File: src/rtl/loctag_pkg.sv
// Shared types and constants for the loctag backscatter transmitter.
package loctag_pkg;

    typedef enum logic [2:0] {
        ST_IDLE,
        ST_BACKOFF,
        ST_PREAMBLE,
        ST_DATA,
        ST_GUARD
    } state_t;

    localparam logic [1:0] MODE_OOK = 2'b00;
    localparam logic [1:0] MODE_SUB = 2'b01;
    localparam logic [1:0] MODE_RR  = 2'b10;
    localparam logic [1:0] MODE_OFF = 2'b11;

    localparam logic [15:0] LFSR_TAPS = 16'hB400;

    // Counter width able to hold 0..n-1, never narrower than one bit.
    function automatic int cnt_w(input int n);
        return (n <= 2) ? 1 : $clog2(n);
    endfunction

endpackage

File: src/rtl/loctag_lfsr16.sv
// 16-bit Galois LFSR used as the slotted-ALOHA random source.
module loctag_lfsr16 #(
    parameter logic [15:0] SEED = 16'hF1B7
) (
    input  logic        clk,
    input  logic        reset,
    input  logic        step,
    output logic [15:0] value
);
    import loctag_pkg::*;

    // An all-zero state would lock up the register.
    localparam logic [15:0] SEED_EFF = (SEED == 16'h0000) ? 16'h0001 : SEED;

    always_ff @(posedge clk) begin
        if (!reset) begin
            value <= SEED_EFF;
        end else if (step) begin
            value <= {1'b0, value[15:1]} ^ (value[0] ? LFSR_TAPS : 16'h0000);
        end
    end

endmodule

File: src/rtl/loctag_bs_tx.sv
// Backscatter frame transmitter: trigger sync, slotted backoff, Manchester
// preamble + tag ID onto the reflector switches in OOK, subcarrier or round-robin form.
module loctag_bs_tx #(
    parameter int          N_CTRL       = 2,
    parameter int          ID_BYTES     = 16,
    parameter int          PRE_BITS     = 8,
    parameter int          BIT_CYCLES   = 50,
    parameter int          SUB_DIV      = 5,
    parameter int          SLOT_CYCLES  = 8192,
    parameter int          GUARD_CYCLES = 64,
    parameter logic [15:0] MAC_SEED     = 16'hF1B7,
    parameter int          MAC_Q        = 2
) (
    input  logic                  clk,
    input  logic                  reset,
    input  logic                  trig,
    input  logic [8*ID_BYTES-1:0] tag_id,
    input  logic                  force_fs,
    input  logic [1:0]            mode,
    output logic [N_CTRL-1:0]     ctrl,
    output logic                  busy,
    output logic                  done,
    output logic [MAC_Q-1:0]      slot,
    output logic                  led
);
    import loctag_pkg::*;

    localparam int FRAME_BITS = PRE_BITS + 8 * ID_BYTES;
    localparam int HALF       = BIT_CYCLES / 2;
    localparam int CYC_W      = cnt_w(BIT_CYCLES);
    localparam int BIT_W      = cnt_w(FRAME_BITS + 1);
    localparam int GRD_W      = cnt_w(GUARD_CYCLES);
    localparam int SUB_W      = cnt_w(SUB_DIV);
    localparam int RR_W       = cnt_w(N_CTRL);
    localparam int BO_W       = cnt_w(((1 << MAC_Q) - 1) * SLOT_CYCLES + 1);
    localparam int LED_W      = 21;

    function automatic logic [PRE_BITS-1:0] pre_pattern();
        logic [PRE_BITS-1:0] p;
        for (int i = 0; i < PRE_BITS; i++) begin
            p[i] = ((PRE_BITS - 1 - i) % 2) == 0;
        end
        return p;
    endfunction

    localparam logic [PRE_BITS-1:0] PRE_PAT = pre_pattern();

    state_t                state, state_n;
    logic                  sync1, sync2, sync3;
    logic [15:0]           lfsr;
    logic [MAC_Q-1:0]      slot_sel;
    logic [1:0]            mode_q;
    logic [FRAME_BITS-1:0] frame_sr;
    logic [BO_W-1:0]       bo_cnt;
    logic [CYC_W-1:0]      cyc_cnt;
    logic [BIT_W-1:0]      bit_idx;
    logic [RR_W-1:0]       rr_idx;
    logic [SUB_W-1:0]      sub_cnt;
    logic                  sub_lvl;
    logic [GRD_W-1:0]      guard_cnt;
    logic [LED_W-1:0]      led_cnt;
    logic                  accept, bit_end, in_frame, level;
    logic [N_CTRL-1:0]     ctrl_n;
    logic                  done_n;

    loctag_lfsr16 #(.SEED(MAC_SEED)) u_lfsr (
        .clk   (clk),
        .reset (reset),
        .step  (1'b1),
        .value (lfsr)
    );

    assign slot_sel = MAC_Q'(lfsr % 16'(1 << MAC_Q));
    assign accept   = (state == ST_IDLE) && sync2 && !sync3 && (mode != MODE_OFF);
    assign bit_end  = (cyc_cnt == CYC_W'(BIT_CYCLES - 1));
    assign in_frame = (state == ST_PREAMBLE) || (state == ST_DATA);

    always_ff @(posedge clk) begin
        if (!reset) begin
            state <= ST_IDLE;
        end else begin
            state <= state_n;
        end
    end

    always_comb begin
        state_n = state;
        case (state)
            ST_IDLE:     if (accept) state_n = ST_BACKOFF;
            ST_BACKOFF:  if (bo_cnt == '0) state_n = ST_PREAMBLE;
            ST_PREAMBLE: if (bit_end && bit_idx == BIT_W'(PRE_BITS - 1)) state_n = ST_DATA;
            ST_DATA:     if (bit_end && bit_idx == BIT_W'(FRAME_BITS - 1)) state_n = ST_GUARD;
            ST_GUARD:    if (guard_cnt == GRD_W'(GUARD_CYCLES - 1)) state_n = ST_IDLE;
            default:     state_n = ST_IDLE;
        endcase
    end

    // The frame shift register MSB is the current bit; the first half carries it, the second its inverse.
    always_comb begin
        level  = (cyc_cnt < CYC_W'(HALF)) ? frame_sr[FRAME_BITS-1] : ~frame_sr[FRAME_BITS-1];
        ctrl_n = '0;
        done_n = (state == ST_GUARD) && (guard_cnt == GRD_W'(GUARD_CYCLES - 1));
        if (in_frame) begin
            case (mode_q)
                MODE_OOK: ctrl_n[0]      = level;
                MODE_SUB: ctrl_n[0]      = level & sub_lvl;
                MODE_RR:  ctrl_n[rr_idx] = level;
                default:  ctrl_n         = '0;
            endcase
        end
    end

    always_ff @(posedge clk) begin
        if (!reset) begin
            sync1     <= 1'b0;
            sync2     <= 1'b0;
            sync3     <= 1'b0;
            mode_q    <= MODE_OOK;
            frame_sr  <= '0;
            bo_cnt    <= '0;
            cyc_cnt   <= '0;
            bit_idx   <= '0;
            rr_idx    <= '0;
            sub_cnt   <= '0;
            sub_lvl   <= 1'b1;
            guard_cnt <= '0;
            led_cnt   <= '0;
            slot      <= '0;
            ctrl      <= '0;
            busy      <= 1'b0;
            done      <= 1'b0;
            led       <= 1'b0;
        end else begin
            sync1 <= trig;
            sync2 <= sync1;
            sync3 <= sync2;

            if (accept) begin
                mode_q   <= mode;
                frame_sr <= {PRE_PAT, tag_id};
                slot     <= force_fs ? '0 : slot_sel;
                bo_cnt   <= force_fs ? '0 : BO_W'(slot_sel) * BO_W'(SLOT_CYCLES);
            end else if (state == ST_BACKOFF && bo_cnt != '0) begin
                bo_cnt <= bo_cnt - 1'b1;
            end

            // The subcarrier phase runs continuously across the frame, starting high.
            if (in_frame) begin
                cyc_cnt <= bit_end ? '0 : cyc_cnt + 1'b1;
                if (bit_end) begin
                    bit_idx  <= bit_idx + 1'b1;
                    frame_sr <= {frame_sr[FRAME_BITS-2:0], 1'b0};
                    rr_idx   <= (rr_idx == RR_W'(N_CTRL - 1)) ? '0 : rr_idx + 1'b1;
                end
                if (sub_cnt == SUB_W'(SUB_DIV - 1)) begin
                    sub_cnt <= '0;
                    sub_lvl <= ~sub_lvl;
                end else begin
                    sub_cnt <= sub_cnt + 1'b1;
                end
            end else begin
                cyc_cnt <= '0;
                bit_idx <= '0;
                rr_idx  <= '0;
                sub_cnt <= '0;
                sub_lvl <= 1'b1;
            end

            guard_cnt <= (state == ST_GUARD) ? guard_cnt + 1'b1 : '0;

            if (done_n) begin
                led_cnt <= LED_W'(1) << 20;
            end else if (led_cnt != '0) begin
                led_cnt <= led_cnt - 1'b1;
            end

            ctrl <= ctrl_n;
            done <= done_n;
            led  <= accept || (state != ST_IDLE) || (led_cnt != '0);
            if (accept) begin
                busy <= 1'b1;
            end else if (done) begin
                busy <= 1'b0;
            end
        end
    end

endmodule

File: config.mk
export PLATFORM = ihp-sg13g2
export DESIGN_NAME = loctag_bs_tx
export DESIGN_NICKNAME = d
export VERILOG_FILES = /design/src/rtl/loctag_pkg.sv /design/src/rtl/loctag_lfsr16.sv /design/src/rtl/loctag_bs_tx.sv
export SDC_FILE = /design/constraint.sdc
export NUM_CORES = 1
export LEC_CHECK = 0
export ABC_AREA = 1
export BUFFER_PORTS_ARGS = -buffer_cell sg13g2_buf_4
export CAP_MARGIN = 20
export CORE_AREA = 22 22 224 377
export CTS_BUF_LIST = sg13g2_buf_8 sg13g2_buf_16
export DETAILED_ROUTE_END_ITERATION = 16
export DIE_AREA = 0 0 246 399
export PLACE_DENSITY = 0.39
export RECOVER_POWER = 100
export SLEW_MARGIN = 25
export SYNTH_ARGS = -nofsm -noshare
export SYNTH_HDL_FRONTEND = slang
export SYNTH_SLANG_ARGS = --single-unit
File: constraint.sdc
create_clock -name clk -period 1.85 [get_ports clk]
set_input_delay 0.185 -clock clk [delete_from_list [all_inputs] [get_ports clk]]
set_output_delay 0.185 -clock clk [all_outputs]
set_load 0.03 [all_outputs]
### Word-level counts from Yosys, hierarchy flattened

Cells that the tools add are included.

* register bits after elaboration: 228
* input port bits: 134
* output and inout bits: 7
* word-level logic and storage cells: 107

* $add $sub $neg: 7
* magnitude comparators: 3
* equality and inequality tests: 17
* muxes and demuxes: 23
* bitwise logic cells: 7
* reduce and logical (&&, ||, !) cells: 28

Operators by type and width (number)
* $mux 136: 3
* $mux 15: 3
* $mux 21: 2
* $reduce_bool 21->1: 1
* $sub 21x1->21 const B: 1
* $mux 16: 1
* $xor 15x16->16: 1
* $logic_not 15->1: 1
* $mux 3: 5
* $pmux 3 s5: 1
* $reduce_bool 15->1: 1
* $sub 15x1->15 const B: 1
* $add 6x1->6 const B: 2
* $eq 6x6->1 const B: 2
* $add 8x1->8 const B: 1
* $eq 8x3->1 const B: 1
* $eq 8x8->1 const B: 1
* $logic_and 1x1->1: 8
* $ne 2x2->1 const B: 4
* $eq 3x2->1 const B: 2
* $eq 3x3->1 const B: 2
* $lt 6x5->1 const B: 1
* $reduce_bool 2->1: 3
* $reduce_or 3->1: 2
* other kinds (24): 35

### Depth between registers and ports, before layout

Gate-level depths: netlist of run 1.

* depth in word-level cells: 7
* gate-level depth with buffers: 12
* mapped depth without buffers: 12

### By module

A second synthesis of run 1 with hierarchy kept.

* cell total of the unflattened synthesis: 1078
* area, all modules: 18736.0 um2

Modules (own cells, without submodules)
* loctag_bs_tx: instances 1, cells each 1007, area an instance 17340.7 um2, seq. area each 10385.6 um2
* loctag_lfsr16: instances 1, cells each 71, area an instance 1395.3 um2, seq. area each 783.8 um2

### Least setup slack after synthesis of run 1

OpenSTA, ideal clock, no wires.

* kind: reg2reg
* start: register led_cnt[0]
* end: register led_cnt[2]
* setup time: 0.123 ns
* arrival time: 1.185 ns
* required time: 1.727 ns
* setup slack: 0.542 ns
* stages on the path, launching flop included: 11
* buffers on the path: 2
* cell sequence: dfrbpq_1 > nor3_2 > nand3_1 > buf_4 > nor3_2 > nand3_1 > nor2_2 > nand3_1 > buf_4 > nand2_1 > a21oi_2

* word-level cells in the longest chain between the ends: 1

Ends and longest elaborated chain
* start: declaration: RTL line loctag_bs_tx.sv:61 `logic [LED_W-1:0] led_cnt;`
* start signal: assignment: RTL line loctag_bs_tx.sv:172 `led_cnt <= LED_W'(1) << 20;`
* start signal: assignment: RTL line loctag_bs_tx.sv:174 `led_cnt <= led_cnt - 1'b1;`
* $sub 21x1->21 or $reduce_bool 21->1 (tied branches): RTL line loctag_bs_tx.sv:174, loctag_bs_tx.sv:173

Parallel ways exist; a longest one is shown, timed or not.
A chain may end at the register's enable or synchronous reset.

### Worst setup path in the final report of run 1

* start: register led_cnt[0]
* end: register led_cnt[1]

The elaborated chain is that of the path after synthesis.

==> results of run 1 <==
[per-layer routing]
layer / vias to the layer above / GRT usage, %
Metal5: - / 0
Metal3: 39 / 8.86
Metal1: 4688 / -
Metal2: 3718 / 13.9
Metal4: 0 / 0
[per-stage QoR]
stage	util (%)	instance area (um2)	hold slack (ns)	setup slack, ns	instances
global placement	32.4	22900	0.246	0.271	1521
detailed placement	32.4	22900	0.251	0.271	1522
CTS	35.0	24800	0.0546	0.253	1564
floorplan	-	20600	0.241	0.542	1326
finish	34.8	24600	0.0937	0.215	1564
global route	34.8	24600	0.0528	0.0447	1564
[synthesized netlist by cell type (4+ instances only)]
master	instances	area share [%]
nand2_1	198	7.6
nor2_1	62	2.4
buf_4	9	0.69
xor2_1	5	0.38
dfrbpq_1	228	59
a22oi_1	131	7.5
nor4_1	4	0.23
xnor2_1	12	0.92
nor3_1	32	1.5
nand4_1	13	0.75
buf_1	38	1.5
nand3_1	32	1.5
inv_1	68	2.0
buf_8	10	1.2
buf_2	17	0.81
nand2_2	6	0.34
and2_1	5	0.24
a21oi_1	168	8.0
nand2b_1	18	0.86
o21ai_1	21	1.0
nor3_2	5	0.43
[worst max-delay path, stage by stage, from the launching register on]
cell and delay [ns]:
dfrbpq_1 0.21, nor3_2 0.16, nand3_1 0.13, nor3_1 0.20, nand3_1 0.15, nor2_1 0.15, nand3_1 0.14, buf_2 0.18
inv_8 0.04, buf_1 0.11, nor3_1 0.05
[path summary, 6_finish.rpt]
| check | to | depth (start not counted) | start | slack [ns] |
|---|---|---|---|---|
| setup reg to reg | led_cnt[1] | 10 | led_cnt[0] | 0.21 |
| hold reg to reg | u_lfsr.value[9] | 2 | u_lfsr.value[10] | 0.26 |
| hold / removal | sync1 | 3 | trig | 0.09 |
| setup / recovery | led_cnt[1] | 10 | led_cnt[0] | 0.21 |
[flip-flops by register name (all words and copies together), names as in the netlist, 2 cells and up]
register,flops
guard_cnt,6
mode_q,2
sub_cnt,3
frame_sr,136
slot,2
bo_cnt,15
bit_idx,8
state,3
led_cnt,21
cyc_cnt,6
ctrl,2
u_lfsr.value,16
[where the power goes]
part           internal [uW]  switching, uW
Clock                   3230           1590
Sequential              7290            201
Combinational            940           1420
[kinds of logic (layout without fill, tap and decap cells)]
group	count (synthesis)	count (layout)	share of synthesized area [%]
simple gates	384	384	16.5
compound gates	323	323	16.8
flops	228	228	59.0
buf+inv	146	384	6.37
xor+xnor	17	17	1.30
other cells	1	228	0.0383
[area by class of cell]
class,count,share of cell area [%]
timing repair buffer,270,12.3
sequential,228,45.3
clock inverter,1,0.0442
inverter,72,1.66
tie,228,6.72
clock buffer,41,7.55
multi-input combinational,724,26.4
==> results.md, run 1 <==
* Total power at 14700 uW
* Worst Skew at 0.00430 ns
* Reg clk slew, reported paths at 0.02 ns
* Final ANT Viol Nets at 0
* DR vias at 8445
* Count of cell types in the netlist at 29
* Outcome: finished, final reports clean
* H-tree depth at 3
* Area Overhead vs Synth at 30.1%
* Post-route DRC at 0
* Die Width at 246 um
* PortBufs at 140
* Final setup viols at 0
* Pre-Repair DR Iteration Count at 4
* Die H at 399 um
* Final nets at 1696
* Total grt overflow at 0
* P per Cell Area at 596 mW/mm2
* Leakage at 3.00 uW
* Largest net degree at the start of global routing at 9
* Fill cells at 4649
* Commonest cells after routing, fill and taps aside: dfrbpq_1 (228), tiehi (228), nand2_1 (202)
* Initial Util at 26.7%
* Critical Path AT at 1.77 ns
* Post-CTS Setup Repair Bufs at 0
* Max layer used: Metal4
* Max VDD drop at 8.65 mV
* CTS sink cnt at 228
* FP Rows at 93
* Type of the tightest min-delay check: in -> reg
* Core Region at 0.0709 mm2
* Syn Area/Cell at 17.2 um2
* Measured slew at the worst slew-check pin at 0.278 ns
* Synthesized instance count at 1099
* First-pass GRT wire length at 62700 um
* Final Wtd Congestion at 0.523
* Crit-path max FO at 6
* Max_slew headroom at 88.9%
* Max_cap viols at 0
* Detailed Route WL at 40900 um
* Hpwl dp at 32100 um
* Fin Setup TNS at 0 ns
* Buffer levels on the longest clock path at 3
* Worst setup EP type: flip-flop
* TritonCTS clock tree: built
* CTS resizes at 0
* DRT iter0 DRCs at 204
* Multi-input gate area at 0.00650 mm2
* FF+latch count, synth at 228
* Synth Cell Area at 0.0189 mm2
* Clock buffer count from CTS at 38
* Die area at 0.0982 mm2
* CP required at 1.99 ns
* Sequential fraction of the synthesis area at 59.0%
* Crit share post-route at 88.4%
* Final Hold Fails at 0
* Ant diodes at 0
* Vias in the first global route at 9136
* Storage element area at 0.0112 mm2
* Vias per inst at 5.40
* N_taps at 0
* Metal3 routed WL at 18100 um
* Clock Tree Root: buf_16
* Hold_buf cts at 0
* Share of cells above drive strength 1 at 12.7%
* RSZ-0062 raised after global routing: no
* Initial antenna violation count at 0
* Critical path launch point type: flip-flop
* DR WL/cell at 26.1 um
* Clock Latency Late Sink at 0.26 ns
* Setup CP Type: reg -> reg
* FMAX at 612 MHz
* Max Slew Vio Count at 0
* Final min period at 1.64 ns
* Global Route Usage Sum at 5.56%
* Synth Warn # at 1
* Most used DFF post-synth: dfrbpq_1
* WL Metal4 at 136 um
* Pins over their fanout limit at 0
* I/O pin count at 141
* Wl on Metal2 at 22600 um
Note: power is estimated with default switching activity, not from simulation.
==> inputs of run 2 (changes only) <==
Settings changed: CORE_AREA 22 22 224 377 to 18 18 220 373, CTS_BUF_LIST sg13g2_buf_8 sg13g2_buf_16 to sg13g2_buf_4 sg13g2_buf_8, DIE_AREA 0 0 246 399 to 0 0 238 391.
==> run 2 against run 1 <==
Against the previous run:
- highest routed layer unchanged
- clock power down 38%
- largest power group unchanged
- core utilization down 1.3 points
- maximum frequency down 2.3%
- register-to-register slack worse by 0.04 ns
- sequential power about the same
- first-iteration DRC count up 46%
==> results.md, run 2 (synthesis results as in run 1) <==
* Outcome: finished, final reports clean
* Critical path launch point type: flip-flop
* CTS sink cnt at 228 (unchanged)
* Top reg by flops: frame_sr
* RSZ-0062 raised after global routing: no
* Die area at 0.0931 mm2 (-5.2%)
* DR WL/cell at 25.4 um (-2.6%)
* Worst setup EP type: flip-flop
* Clock Tree Root: buf_8
* Die H at 391 um (-2.0%)
* PortBufs at 140 (unchanged)
* FP Rows at 93 (unchanged)
* Final min period at 1.67 ns (+0.0386 ns)
* Reg-to-reg slack, setup at 0.18 ns (-0.04 ns)
* TritonCTS clock tree: built
* Max_slew headroom at 85.9% (-3.1 points)
* Final ANT Viol Nets at 0 (unchanged)
* Post-CTS Setup Repair Bufs at 0 (unchanged)
* Slowest-stage cell, CP: buf_1
* H-tree depth at 3 (unchanged)
* Global Route Usage Sum at 5.69% (+0.13 points)
* Final nets at 1690 (-0.35%)
* First-pass GRT wire length at 61700 um (-1.7%)
* Fin Setup TNS at 0 ns (unchanged)
* Pins over their fanout limit at 0 (unchanged)
* Largest net degree at the start of global routing at 9 (unchanged)
* N_taps at 0 (unchanged)
* Max FFs per register at 136 (unchanged)
* Crit-path max FO at 8 (+2)
* Area Overhead vs Synth at 25.4%
* Max Slew Vio Count at 0 (unchanged)
* Placed Cells at 1515 (-0.46%)
* Final Hold Fails at 0 (unchanged)
* Max_cap viols at 0 (unchanged)
* Commonest cells after routing, fill and taps aside: dfrbpq_1 (228), tiehi (228), nand2_1 (201)
* Vias per inst at 5.37 (-0.49%)
* Pre-Repair DR Iteration Count at 4 (unchanged)
* Detailed Route WL at 39700 um (-3.0%)
* DR vias at 8377 (-0.81%)
* Final Wtd Congestion at 0.510 (-2.5%)
* Crit share post-route at 90.5% (+2.1 points)
* Final setup viols at 0 (unchanged)
* CP cell instances: nand2_1 -> nor4_2 -> nand2_2 -> inv_2 -> buf_1 -> buf_8 -> buf_2 -> a22oi_1 -> a21oi_1
* P per Cell Area at 542 mW/mm2 (-9.0%)
* Setup CP Type: reg -> reg
* CP Launch Point: cyc_cnt[0]
* CP required at 2.01 ns (+0.02 ns)
* Type of the tightest min-delay check: in -> reg
* Core Region at 0.0709 mm2 (unchanged)
* Worst path top cell family by delay: buffers and inverters
* Share of cells above drive strength 1 at 13.0% (+0.30 points)
* Measured slew at the worst slew-check pin at 0.355 ns (+0.0770 ns)
* Origin of the critical flop-to-flop path: cyc_cnt[0]
* Critical Path AT at 1.83 ns (+0.06 ns)
* Vias in the first global route at 8922 (-2.3%)
* Clock Latency Late Sink at 0.29 ns (+0.03 ns)
* Worst-case hold slack at 0.0900 ns (-0.00374 ns)
* Max VDD drop at 10.3 mV (+19%)
* Reg clk slew, reported paths at 0.03 ns (about the same)
* Die Width at 238 um (-3.3%)
* Initial antenna violation count at 0 (unchanged)
* Initial Util at 26.7% (unchanged)
* Finished Layout Cells at 1559 (-0.32%)
* Clock buffer count from CTS at 38 (unchanged)
* Post-route DRC at 0 (unchanged)
* Total grt overflow at 0 (unchanged)
* Hpwl dp at 30700 um (-4.3%)
* DRT iter0 DRCs at 298 (+46%)
* Hold Path Origin: tag_id[0]
* Largest regs: frame_sr: 136 flops, led_cnt: 21 flops, u_lfsr.value: 16 flops
* Post-route setup slack at 0.176 ns (-0.0386 ns)
* I/O pin count at 141 (unchanged)
* FMAX at 598 MHz (-2.3%)
* Crit path largest cell delay at 0.26 ns (+0.05 ns)
* Post-layout util at 33.5% (-1.3 points)
* Leakage at 3.02 uW (+0.74%)
* Worst path buffer plus inverter count at 4 (+1)
* Placement Setup Slack at 0.221 ns (-0.0504 ns)
* Worst Skew at 0.0110 ns (+0.00674 ns)
* Ant diodes at 0 (unchanged)
* Buffer levels on the longest clock path at 3 (unchanged)
==> run 2: area by class of cell <==
type	count	area, um2
clock inverters	1	5.44
fillers	4716	47100
inverters	72	406
flip-flops and latches	228	11200
repair buffers	264	2990
multi-input cells	724	6520
clock buffers	42	991
tie cells	228	1650
==> run 2: power breakdown <==
group          switching, uW  internal (uW)
sequential               196           7280
clock                   1320           1680
combinational           1470            930
total                   2990           9880
==> run 2: routing by layer <==
layer | global-route usage (%) | up-vias | routed length, um
Metal1 | - | 4674 | -
Metal2 | 14.3 | 3647 | 22000
Metal3 | 9.00 | 56 | 17400
Metal4 | 0 | 0 | 274
Metal5 | 0 | - | 0
==> run 2: what timing repair did <==
item / in CTS / in global routing
hold buffers: 1 / 0
gates resized for setup: 0 / 0
hold endpoints to repair: 1 / 0
==> run 2: path summary, 6_finish.rpt <==
| path | endpoint | cells past startpoint |
|---|---|---|
| worst max-delay path | frame_sr[48] | 9 |
| worst min-delay path | frame_sr[0] | 3 |
| worst max register to register | frame_sr[48] | 9 |
| worst min register to register | sync2 | 2 |
==> run 2: stage by stage <==
step / total power (uW) / area, um2
floorplan: 9300 / 20600
global placement: 9990 / 22900
detailed placement: 9980 / 22900
CTS: 13000 / 23900
global route: 13600 / 23700
finish: 12900 / 23700
==> run 2: worst min-delay path, stage by stage <==
cell and delay [ns]:
buf_4 0.06, nor2_1 0.06, nor4_1 0.04
==> inputs of run 3 (changes only) <==
Settings changed: RECOVER_POWER 100 to default.
==> run 3 against run 2 <==
Against the previous run:
- worst setup slack better by 0.023 ns
- global-route usage unchanged
- maximum frequency up 1.4%
- sequential power about the same
- worst hold slack about the same
- core utilization up 0.20 points
==> results.md, run 3 (synthesis results as in run 1) <==
* Worst Skew at 0.0103 ns (-0.000739 ns)
* CP required at 2.01 ns (about the same)
* FMAX at 606 MHz (+1.4%)
* P per Cell Area at 540 mW/mm2 (-0.33%)
* Clock Tree Root: buf_8
* Worst-case hold slack at 0.0895 ns (-0.000427 ns)
* Final Hold Fails at 0 (unchanged)
* Buffer levels on the longest clock path at 3 (unchanged)
* Wl on Metal2 at 21800 um (-0.71%)
* Area Overhead vs Synth at 26.1%
* Setup CP Type: reg -> reg
* Final min period at 1.65 ns (-0.0231 ns)
* Max Slew Vio Count at 0 (unchanged)
* Commonest cells after routing, fill and taps aside: dfrbpq_1 (228), tiehi (228), nand2_1 (198)
* Fill cells at 4698 (-0.38%)
* Initial antenna violation count at 0 (unchanged)
* Type of the tightest min-delay check: in -> reg
* Hold Path Depth at 3 (unchanged)
* Detailed Route WL at 39600 um (about the same)
* Die H at 391 um (unchanged)
* Reg2reg end: led_cnt[17]
* Pre-Repair DR Iteration Count at 4 (unchanged)
* Storage element area at 0.0112 mm2 (unchanged)
* Final ANT Viol Nets at 0 (unchanged)
* Hold Path Origin: tag_id[0]
* DR WL/cell at 25.4 um (about the same)
* Share of cells above drive strength 1 at 14.6% (+1.6 points)
* Origin of the critical flop-to-flop path: led_cnt[0]
* Vias per inst at 5.38 (+0.14%)
* Worst setup EP type: flip-flop
* Largest regs: frame_sr: 136 flops, led_cnt: 21 flops, u_lfsr.value: 16 flops
* Vias in the first global route at 8922 (unchanged)
* Final setup viols at 0 (unchanged)
* Design area at 0.0239 mm2 (+0.61%)
* I/O pin count at 141 (unchanged)
* TritonCTS clock tree: built
* Max VDD drop at 9.89 mV (-3.5%)
* Max_cap viols at 0 (unchanged)
* CP cell instances: nor3_2 -> nand3_1 -> nor3_2 -> buf_1 -> nand4_1 -> nor2_2 -> nand3_1 -> a21oi_1
* Pins over their fanout limit at 0 (unchanged)
* Outcome: finished, final reports clean
* Critical path launch point type: flip-flop
* FP Rows at 93 (unchanged)
* Max FFs per register at 136 (unchanged)
* Final nets at 1690 (unchanged)
* Crit-path max FO at 6 (-2)
* Multi-input gate area at 0.00656 mm2 (+0.50%)
* Slowest-stage cell, CP: nand4_1
* WL Metal4 at 319 um (+16%)
* Post-route DRC at 0 (unchanged)
* Core Region at 0.0709 mm2 (unchanged)
* Metal3 routed WL at 17500 um (+0.44%)
* Leakage at 3.02 uW (about the same)
* Hpwl dp at 30700 um (unchanged)
* Min-Delay Endpoint: frame_sr[0]
* Top reg by flops: frame_sr
* Crit share post-route at 89.2% (-1.2 points)
* DR vias at 8389 (+0.14%)
* N_taps at 0 (unchanged)
* PortBufs at 140 (unchanged)
* RSZ-0062 raised after global routing: no
* Ant diodes at 0 (unchanged)
* Clock buffer count from CTS at 38 (unchanged)
* Final Wtd Congestion at 0.510 (unchanged)
* Reg2Reg Depth at 8 (-1)
* Largest net degree at the start of global routing at 9 (unchanged)
* Reg-to-reg slack, setup at 0.20 ns (+0.02 ns)
* Total grt overflow at 0 (unchanged)
* Die Width at 238 um (unchanged)
* Crit path largest cell delay at 0.33 ns (+0.07 ns)
* Clock Latency Late Sink at 0.29 ns (about the same)
* Die area at 0.0931 mm2 (unchanged)
* Initial Util at 26.7% (unchanged)
* CTS resizes at 0 (unchanged)
* Max_slew headroom at 85.9% (about the same)
* Critical Path AT at 1.81 ns (-0.02 ns)
* CTS sink cnt at 228 (unchanged)
* Global Route Usage Sum at 5.69% (unchanged)
* Area post-placement at 0.0229 mm2 (unchanged)
* DRT iter0 DRCs at 306 (+2.7%)
* H-tree depth at 3 (unchanged)
* Fin Setup TNS at 0 ns (unchanged)
* First-pass GRT wire length at 61700 um (unchanged)
* Measured slew at the worst slew-check pin at 0.354 ns (-0.000534 ns)
* Reg clk slew, reported paths at 0.03 ns (about the same)
run 3: changes by cell type in the layout (fill, tap and decap cells not counted):
cell and change:
buf_2 +6, buf_4 +9, inv_2 +2, inv_1 -2
nor4_2 +1, a21oi_1 -2, a21oi_2 +2, nand2_2 +3
nor4_1 -1, buf_1 -17, buf_8 +2, nand2_1 -3
run 3: final cells by class:
| cell class | instances | area share [%] |
|---|---|---|
| Clock buffer | 42 | 4.15 |
| Clock inverter | 1 | 0.0228 |
| Tie cell | 228 | 6.93 |
| Inverter | 72 | 1.72 |
| Sequential cell | 228 | 46.8 |
| Multi-Input combinational cell | 724 | 27.4 |
| Timing Repair Buffer | 264 | 13.0 |
run 3: report_power, final:
group	total, uW	internal, uW	switching (uW)
clock network	3000	1680	1320
registers	7470	7280	196
logic	2430	950	1480
total	12900	9900	3000
run 3: layer usage:
layer | GRT usage (%) | part of all wire, % | up-vias
Metal2 | 14.3 | 55 | 3663
Metal3 | 9.00 | 44 | 55
Metal4 | 0 | 0.81 | 0
Metal5 | 0 | 0 | -
Metal1 | - | - | 4671
run 3: how the worst max path moves through the flow:
stage	startpoint	to	slack (ns)	depth (start not counted)
5_1_grt	bo_cnt[0]	bo_cnt[12]	0.02	8
2_1_floorplan	led_cnt[0]	led_cnt[2]	0.54	10
4_1_cts	bo_cnt[0]	bo_cnt[12]	0.20	8
3_3_place_gp	bo_cnt[0]	bo_cnt[12]	0.20	8
6_report	led_cnt[0]	led_cnt[17]	0.20	8
3_5_place_dp	bo_cnt[0]	bo_cnt[12]	0.22	8
run 3: through the flow:
stage	total power [uW]	setup slack, ns	util [%]	std cells
CTS	13000	0.198	33.7	1559
detailed placement	9980	0.221	32.3	1515
floorplan	9300	0.542	-	1326
global placement	9990	0.200	32.3	1515
global route	13600	0.0177	33.7	1559
finish	12900	0.199	33.7	1559
run 3: worst max-delay path: cells and delay by family, from the launching register on:
| family | cells | cell delay, ns |
|---|---|---|
| compound gates | 1 | 0.08 |
| buf+inv | 1 | 0.15 |
| flops | 1 | 0.21 |
| simple gates | 6 | 1.09 |
run 3: what timing repair did:
| action | CTS | global route |
|---|---|---|
| setup buffers | 0 | 0 |
| endpoints found under the hold margin | 1 | 0 |
| hold buffers | 1 | 0 |
